<file path="src/rtl/task3_pkg.sv">
// Shared constants and the majority function for the three-input voter.
package task3_pkg;

    // Default width of each dissent counter.
    localparam int TASK3_CNT_W = 8;

    // Bit positions of each voter inside the dissent vector {a,b,c}.
    localparam int IDX_A = 2;
    localparam int IDX_B = 1;
    localparam int IDX_C = 0;

    // Two-of-three majority.
    function automatic logic maj3(input logic a, input logic b, input logic c);
        return (a & b) | (b & c) | (a & c);
    endfunction

endpackage

</file>
<file path="src/rtl/task3_sat_counter.sv">
// Saturating up-counter with synchronous active-low clear; holds at all-ones.
module task3_sat_counter
    import task3_pkg::*;
#(
    parameter int W = TASK3_CNT_W
) (
    input  logic         clk,
    input  logic         clr_n_i,
    input  logic         inc_i,
    output logic [W-1:0] cnt_o
);

    logic [W-1:0] cnt_q;
    logic [W-1:0] cnt_d;

    // Next count: step by one on request unless already at the maximum.
    always_comb begin
        cnt_d = cnt_q;
        if (inc_i && (cnt_q != {W{1'b1}})) begin
            cnt_d = cnt_q + {{(W-1){1'b0}}, 1'b1};
        end
    end

    // Count register; clear wins over any increment.
    always_ff @(posedge clk) begin
        if (!clr_n_i) begin
            cnt_q <= '0;
        end else begin
            cnt_q <= cnt_d;
        end
    end

    assign cnt_o = cnt_q;

endmodule

</file>
<file path="src/rtl/task3_majority_voter.sv">
// Registered three-input majority voter with agreement and dissent reporting.
// Optional per-input saturating dissent counters exist only when the macro
// TASK3_DISSENT_CNT_EN is defined; without it the counter ports are absent.
module task3_majority_voter
    import task3_pkg::*;
#(
    parameter int CNT_W = TASK3_CNT_W
) (
    input  logic             clk,
    input  logic             rst_n,
    input  logic             a,
    input  logic             b,
    input  logic             c,
    output logic             d,
    output logic             unanimous,
    output logic [2:0]       dissent
`ifdef TASK3_DISSENT_CNT_EN
    ,
    output logic [CNT_W-1:0] dissent_cnt_a,
    output logic [CNT_W-1:0] dissent_cnt_b,
    output logic [CNT_W-1:0] dissent_cnt_c
`endif
);

    // Reject a degenerate counter width at elaboration.
    if (CNT_W < 1) begin : g_bad_cnt_w
        $error("CNT_W must be at least 1");
    end

    logic       d_q, d_d;
    logic       unanimous_q, unanimous_d;
    logic [2:0] dissent_q, dissent_d;

    // Majority, agreement and the odd-one-out marker from the current votes.
    // At most one dissent bit can be set: two dissenters would themselves
    // form the majority.
    always_comb begin
        d_d                = maj3(a, b, c);
        unanimous_d        = (a == b) && (b == c);
        dissent_d          = 3'b000;
        dissent_d[IDX_A]   = a ^ d_d;
        dissent_d[IDX_B]   = b ^ d_d;
        dissent_d[IDX_C]   = c ^ d_d;
    end

    // Output registers; reset clears everything and takes priority.
    always_ff @(posedge clk) begin
        if (!rst_n) begin
            d_q         <= 1'b0;
            unanimous_q <= 1'b0;
            dissent_q   <= 3'b000;
        end else begin
            d_q         <= d_d;
            unanimous_q <= unanimous_d;
            dissent_q   <= dissent_d;
        end
    end

    assign d         = d_q;
    assign unanimous = unanimous_q;
    assign dissent   = dissent_q;

`ifdef TASK3_DISSENT_CNT_EN
    // Counters are fed the unregistered dissent so they update on the same
    // edge that loads the dissent register.
    task3_sat_counter #(.W(CNT_W)) u_cnt_a (
        .clk     (clk),
        .clr_n_i (rst_n),
        .inc_i   (dissent_d[IDX_A]),
        .cnt_o   (dissent_cnt_a)
    );

    task3_sat_counter #(.W(CNT_W)) u_cnt_b (
        .clk     (clk),
        .clr_n_i (rst_n),
        .inc_i   (dissent_d[IDX_B]),
        .cnt_o   (dissent_cnt_b)
    );

    task3_sat_counter #(.W(CNT_W)) u_cnt_c (
        .clk     (clk),
        .clr_n_i (rst_n),
        .inc_i   (dissent_d[IDX_C]),
        .cnt_o   (dissent_cnt_c)
    );
`endif

endmodule

</file>
<file path="config.mk">
export PLATFORM = ihp-sg13g2
export DESIGN_NAME = task3_majority_voter
export DESIGN_NICKNAME = d
export VERILOG_FILES = /design/src/rtl/task3_pkg.sv /design/src/rtl/task3_sat_counter.sv /design/src/rtl/task3_majority_voter.sv
export SDC_FILE = /design/constraint.sdc
export NUM_CORES = 1
export LEC_CHECK = 0
export ABC_AREA = 1
export CAP_MARGIN = 20
export CORE_AREA = 20 20 83 86
export CTS_BUF_LIST = sg13g2_buf_8 sg13g2_buf_16
export DETAILED_ROUTE_END_ITERATION = 6
export DIE_AREA = 0 0 103 106
export DONT_BUFFER_PORTS = 1
export PLACE_DENSITY = 0.3
export RECOVER_POWER = 50
export REMOVE_ABC_BUFFERS = 1
export SYNTH_ARGS = -nofsm -noshare
export SYNTH_HDL_FRONTEND = slang
export SYNTH_SLANG_ARGS = --single-unit
export TNS_END_PERCENT = 100
</file>
<file path="constraint.sdc">
create_clock -name clk -period 0.8 [get_ports clk]
set_input_delay 0.04 -clock clk [delete_from_list [all_inputs] [get_ports clk]]
set_output_delay 0.04 -clock clk [all_outputs]
set_load 0.005 [all_outputs]
</file>
# After elaboration in Yosys (flattened, before gate mapping)
# Cells that the tools add are included.
[op_classes]
div_mod_pow = 0
mux = 0
add_sub_neg = 0
multipliers = 0
magnitude_cmp = 0
bitwise_logic = 8
reduce_logical = 1
eq_ne = 2
shifts = 0
[op_table]
columns = ["operator", "n"]
rows = [
  ["AND 1 bit", 3],
  ["bitwise XOR 1 bit", 3],
  ["== test 1 bit", 2],
  ["bitwise OR 1 bit", 2],
  ["logical AND 1 bit", 1],
]
[totals]
wordCells = 14
rom_bits = 0
in_bits = 5
latch_bits = 0
ram_bits = 0
mem_count = 0
ff_bits = 5
output_inout_bits = 5

# Logic depth before layout (Yosys ltp)
# Gate-level depths: netlist (run 1).
[logic_depth]
ltp_word = 4
mapped_depth = 4
depth_no_buf = 4

# Worst setup path after synthesis (run 1)
# OpenSTA, ideal clock, no wires.
[synth_path]
kind = "input -> register"
from = "input c"
to = "register unanimous_q, in the netlist unanimous"
required_ns = 0.679
t_arrival_ns = 0.207
path_buffers = 0
path_stages = 3
setup_time_ns = 0.121
path_slack_ns = 0.472
cell_sequence = "nor2_2 > nand2_2 > a21oi_2"
[synth_between]
elab_chain_len = 2
[synth_lines]
columns = ["element", "line", "rtl"]
rows = [
  ["start: declaration", "task3_majority_voter.sv:13", "input logic c,"],
  ["== test 1 bit", "task3_majority_voter.sv:39", "unanimous_d = (a == b) && (b == c);"],
  ["logical AND 1 bit", "task3_majority_voter.sv:39", ""],
  ["end signal: assignment", "task3_majority_voter.sv:54", "unanimous_q <= unanimous_d;"],
  ["end: declaration", "task3_majority_voter.sv:31", "logic unanimous_q, unanimous_d;"],
]
# Every way passes these cells.
# A chain may end at the register's enable or synchronous reset.

# Worst setup path in the final report (run 1)
[layout_path]
from = "register d_q, in the netlist d"
to = "output d"
[layout_rtl]
columns = ["element", "line", "rtl"]
rows = [
  ["start: declaration", "task3_majority_voter.sv:30", "logic d_q, d_d;"],
  ["start signal: assignment", "task3_majority_voter.sv:49", "d_q <= 1'b0;"],
  ["start signal: assignment", "task3_majority_voter.sv:53", "d_q <= d_d;"],
  ["end: declaration", "task3_majority_voter.sv:14", "output logic d,"],
]
# No word-level cell between the ends.

==> results of run 1 <==
power breakdown:
group / switching (uW) / total, uW / internal [uW]
logic: 14.2 / 22.6 / 8.36
registers: 3.53 / 358 / 354
clock network: 81.9 / 360 / 278
total: 99.6 / 740 / 640
registers in the layout, summed over array words and instances (netlist names):
name / flops
d: 1
dissent: 3
unanimous: 1
layout make-up:
class	instances	area share, %
Inverter	4	6.44
Clock inverter	1	1.02
Tie cell	5	6.78
Multi-Input combinational cell	16	26.8
Clock buffer	3	13.2
Sequential cell	5	45.8
per-stage QoR:
stage               instances  power (uW)  hold slack [ns]  worst slack (ns)
CTS                        34         751          0.00575             0.452
global route               34         768          0.00958             0.446
global placement           30         386            0.133             0.440
detailed placement         30         385            0.131             0.439
finish                     34         740          0.00733             0.463
floorplan                  30         380            0.126             0.472
cell usage after synthesis:
cell      n  area, um2
dfrbpq_1  5        245
nand3_1   5       45.4
nand2_2   4       43.5
nor2_1    3       21.8
a21oi_1   2       18.1
inv_2     2       14.5
a21oi_2   1       14.5
inv_1     1       5.44
inv_8     1       18.1
nor2_2    1       10.9
tiehi     1       7.26
cells by family after synthesis:
| family | Yosys count | synth area share [%] |
|---|---|---|
| simple gates | 13 | 27.3 |
| flops | 5 | 55.1 |
| buf+inv | 4 | 8.57 |
| compound gates | 3 | 7.35 |
| other cells | 1 | 1.63 |
path summary, 6_finish.rpt:
| path | startpoint | endpoint | slack (ns) | depth (start not counted) |
|---|---|---|---|---|
| setup / recovery | d | d | 0.46 | 0 |
| hold / removal | rst_n | d | 0.007 | 2 |
cells in the final DEF (no fill, tap or decap):
cell type and count:
a21oi_1 2, buf_8 3, dfrbpq_1 5, a21oi_2 1
inv_8 1, inv_1 4, tiehi 5, nand2_1 2
nand3_1 5, nand2_2 2, nor2_1 4
layer usage:
| layer | up-vias | part of all wire, % | track usage, % | wire length [um] |
|---|---|---|---|---|
| Metal5 | - | 0 | 0 | 0 |
| Metal3 | 0 | 60 | 2.44 | 461 |
| Metal1 | 99 | - | - | - |
| Metal4 | 0 | 0 | 0 | 0 |
| Metal2 | 66 | 39 | 2.34 | 300 |
==> flow_metrics.py, run 1 <==
metrics = {
    "cts": {
        "cts_hold_buffers": 0,
        "htree_levels": 1,
        "clkSinkCount": 5,
        "cts_tree": "done",
        "cts.clk_slew.worst_paths_ns": 0.02,
        "cts_buffer_depth": 2,
        "cts_resized": 0,
        "cts_setup_buffers": 0,
        "cts_buffers": 3,
        "cts_root_buf": "buf_8",
    },
    "timing": {
        "tightest_slew_ns": 0.130,
        "fanout_violations": 0,
        "tns_ns": 0,
        "fmax_ghz": 2.97,
        "finalCritPeriodShare_pct": 42.1,
        "slew_violations": 0,
        "setup_violations": 0,
        "relSlewSlack_pct": 94.8,
        "rsz0062_at_grt": "no",
        "timing.final.hold_violations": 0,
        "post-route-min-period_ns": 0.337,
    },
    "global_route": {
        "antenna_found_initial": 0,
        "grt_overflow": 0,
        "grt_first_pass_wirelength_um": 1200,
        "grt_use_total_pct": 1.20,
        "grt_max_degree": 7,
        "grt_pass1_vias": 198,
    },
    "yosys": {
        "syn_area_um2": 445,
        "yosysWarnings": 1,
        "syn_inst": 26,
        "syn_area_per_cell_um2": 17.1,
        "synth.ff_latch_count": 5,
        "seq_area_frac_synth_pct": 55.1,
        "synthDistinctLibCells": 11,
    },
    "floorplanning": {
        "die_y_um": 106,
        "num_rows": 16,
        "core_um2": 3770,
        "taps": 0,
        "die_area_um2": 10900,
        "start_util_pct": 11.8,
        "io_pins": 10,
        "die_w_um": 103,
    },
    "power": {
        "leakage_uw": 0.203,
        "worst_ir_drop_vdd_uv": 2310,
        "power_density_nw_per_um2": 1380,
    },
    "cells_and_area": {
        "fin_area_um2": 535,
        "nets": 40,
        "final.fill_count": 283,
        "final_util_pct": 14.2,
        "multi_input_area_um2": 143,
        "area_delta_synth_final_pct": 20.4,
        "regArea_um2": 245,
        "diodes": 0,
        "drive_gt1_share_pct": 20.6,
    },
    "worst_setup_path": {
        "critical_path.startpoint_type": "register",
        "crit_type": "register to primary output",
        "cp-end-kind": "primary output",
        "worstPathRequired_ns": 0.76,
        "cp.arrival_ns": 0.30,
        "cp_max_fo": 1,
    },
    "routing": {
        "routed_via_density": 4.85,
        "dr.pass1.iters": 2,
        "wl_um": 762,
        "wire_per_inst_um": 22.4,
        "dr_total_vias": 165,
        "drtIter0Drc": 6,
        "antenna_left": 0,
        "drc": 0,
    },
    "job": {
        "drv_cap": 0,
    },
    "placement": {
        "hpwl_um": 657,
        "place_congestion": 0.477,
        "placed_cell_area_um2": 474,
        "port_buffers": 0,
    },
    "outcome": {
        "status": "completed",
    },
    "min_path": {
        "hp-class": "input port to register",
    },
}
No activity file was read; power rests on OpenSTA's default activity.
==> inputs of run 2 (changes only) <==
Settings changed: ABC_AREA 1 to 0.
==> flow_metrics.py, run 2 <==
metrics = {
    "cts": {
        "cts_setup_buffers": 0,
        "cts_resized": 0,
        "cts_buffers": 3,
        "cts_root_buf": "buf_8",
        "cts_buffer_depth": 2,
        "cts_hold_buffers": 0,
        "cts.clk_slew.worst_paths_ns": 0.02,
        "cts_tree": "done",
        "clkSinkCount": 5,
        "htree_levels": 1,
    },
    "worst_setup_path": {
        "crit_path_end": "unanimous",
        "cp.depth": 0,
        "setup.worst_path.start": "unanimous",
        "cp_max_fo": 1,
        "cp.arrival_ns": 0.30,
        "cp-end-kind": "primary output",
        "worstPathRequired_ns": 0.76,
        "crit_type": "register to primary output",
        "critical_path.startpoint_type": "register",
    },
    "routing": {
        "wl_um": 749,
        "dr.pass1.iters": 2,
        "dr_total_vias": 165,
        "antenna_left": 0,
        "drc": 0,
        "wire_per_inst_um": 24.2,
        "routed_via_density": 5.32,
        "drtIter0Drc": 2,
    },
    "global_route": {
        "grt_first_pass_wirelength_um": 1130,
        "grt_overflow": 0,
        "antenna_found_initial": 0,
        "grt_pass1_vias": 171,
        "grt_max_degree": 7,
        "grt_use_total_pct": 1.15,
    },
    "floorplanning": {
        "io_pins": 10,
        "start_util_pct": 10.8,
        "num_rows": 16,
        "die_w_um": 103,
        "taps": 0,
        "die_y_um": 106,
        "die_area_um2": 10900,
        "core_um2": 3770,
    },
    "cells_and_area": {
        "fin_area_um2": 513,
        "final_util_pct": 13.6,
        "drive_gt1_share_pct": 12.9,
        "area_delta_synth_final_pct": 25.8,
        "fin_cells": 31,
        "nets": 37,
        "largest_reg_flops": 3,
        "layout_common_cells": "dfrbpq_1 (5), tiehi (5), nand2_1 (4), o21ai_1 (4), buf_8 (3)",
        "final.fill_count": 286,
        "diodes": 0,
    },
    "timing": {
        "setup_violations": 0,
        "tightest_slew_ns": 0.108,
        "relSlewSlack_pct": 95.7,
        "finalCritPeriodShare_pct": 42.5,
        "timing.final.hold_violations": 0,
        "post-route-min-period_ns": 0.340,
        "fmax_ghz": 2.94,
        "fanout_violations": 0,
        "tns_ns": 0,
        "rsz0062_at_grt": "no",
        "slew_violations": 0,
    },
    "yosys": {
        "synth.ff_latch_count": 5,
        "synth_top_area_share_pct": 60.0,
        "synthTopCellsByArea": "dfrbpq_1 (60%), o21ai_1 (8.9%), nand2_1 (7.1%)",
        "synth.most_common_cell": "dfrbpq_1",
        "synthFlopType": "dfrbpq_1",
        "synth_top_cell_by_area": "dfrbpq_1",
        "syn_area_um2": 408,
        "yosysWarnings": 1,
        "synthDistinctLibCells": 10,
        "yosys-top-cells-count": "dfrbpq_1 (5), nand2_1 (4), o21ai_1 (4)",
        "syn_inst": 23,
        "seq_area_frac_synth_pct": 60.0,
        "syn_area_per_cell_um2": 17.7,
    },
    "power": {
        "combPwrFrac_pct": 2.9,
        "leakage_uw": 0.204,
        "worst_ir_drop_vdd_uv": 1900,
        "p_seq_share_pct": 48.6,
        "p_sw_share_pct": 12.9,
        "p_int_uw": 643,
        "power_density_nw_per_um2": 1440,
        "netSwitchingPower_uw": 95.0,
        "clkPwrFrac_pct": 48.6,
    },
    "min_path": {
        "hp-class": "input port to register",
    },
    "placement": {
        "dpl.cell_count": 27,
        "place_congestion": 0.511,
        "placed_cell_area_um2": 437,
        "port_buffers": 0,
    },
    "outcome": {
        "status": "completed",
    },
    "job": {
        "drv_cap": 0,
    },
}
-- run 2: cell count changes after synthesis, sizes merged --
cell    delta
nand3b     +2
nor2b      +1
nand3      -3
o21ai      +4
and2       +1
inv        -4
nand2b     +2
a21oi      -3
nor2       -3
-- run 2: worst min path at each step --
| stage | from | end | slack (ns) | cells past startpoint |
|---|---|---|---|---|
| floorplan | rst_n | dissent[2] | 0.13 | 1 |
| global placement | rst_n | dissent[2] | 0.14 | 1 |
| detailed placement | rst_n | dissent[2] | 0.14 | 1 |
| CTS | rst_n | dissent[2] | 0.02 | 1 |
| global route | rst_n | dissent[2] | 0.03 | 1 |
| finish | rst_n | dissent[2] | 0.01 | 1 |
-- run 2: cells by family (layout without fill, tap and decap cells) --
| group | count (synthesis) | after routing | share of synthesized area, % |
|---|---|---|---|
| compound gates | 4 | 4 | 8.89 |
| flops | 5 | 5 | 60.0 |
| buf+inv | 0 | 4 | 0 |
| simple gates | 13 | 13 | 29.3 |
| other cells | 1 | 5 | 1.78 |
-- run 2: cell type report --
type	count	area, um2	area share [%]
clock buffer	3	70.8	13.8
clock inverter	1	5.44	1.06
multi-input combinational	17	156	30.4
sequential	5	245	47.7
tie	5	36.3	7.07
-- run 2: per-layer routing --
layer / GRT usage (%) / wire, um
Metal4: 0 / 0
Metal2: 2.07 / 251
Metal3: 2.44 / 497
Metal5: 0 / 0
-- run 2: per-stage QoR --
stage | power [uW] | hold slack [ns] | setup WS (ns)
3_3_place_gp | 382 | 0.139 | 0.359
2_1_floorplan | 377 | 0.127 | 0.393
3_5_place_dp | 383 | 0.140 | 0.349
6_report | 738 | 0.0115 | 0.460
5_1_grt | 765 | 0.0259 | 0.438
4_1_cts | 744 | 0.0151 | 0.455
-- run 2: power by group through the flow --
stage,logic (uW),clock network (uW),registers [uW]
floorplan,18.4,0,359
global placement,20.7,0,361
detailed placement,21.5,0,361
CTS,21.5,364,359
global route,25.4,380,360
finish,21.2,358,358
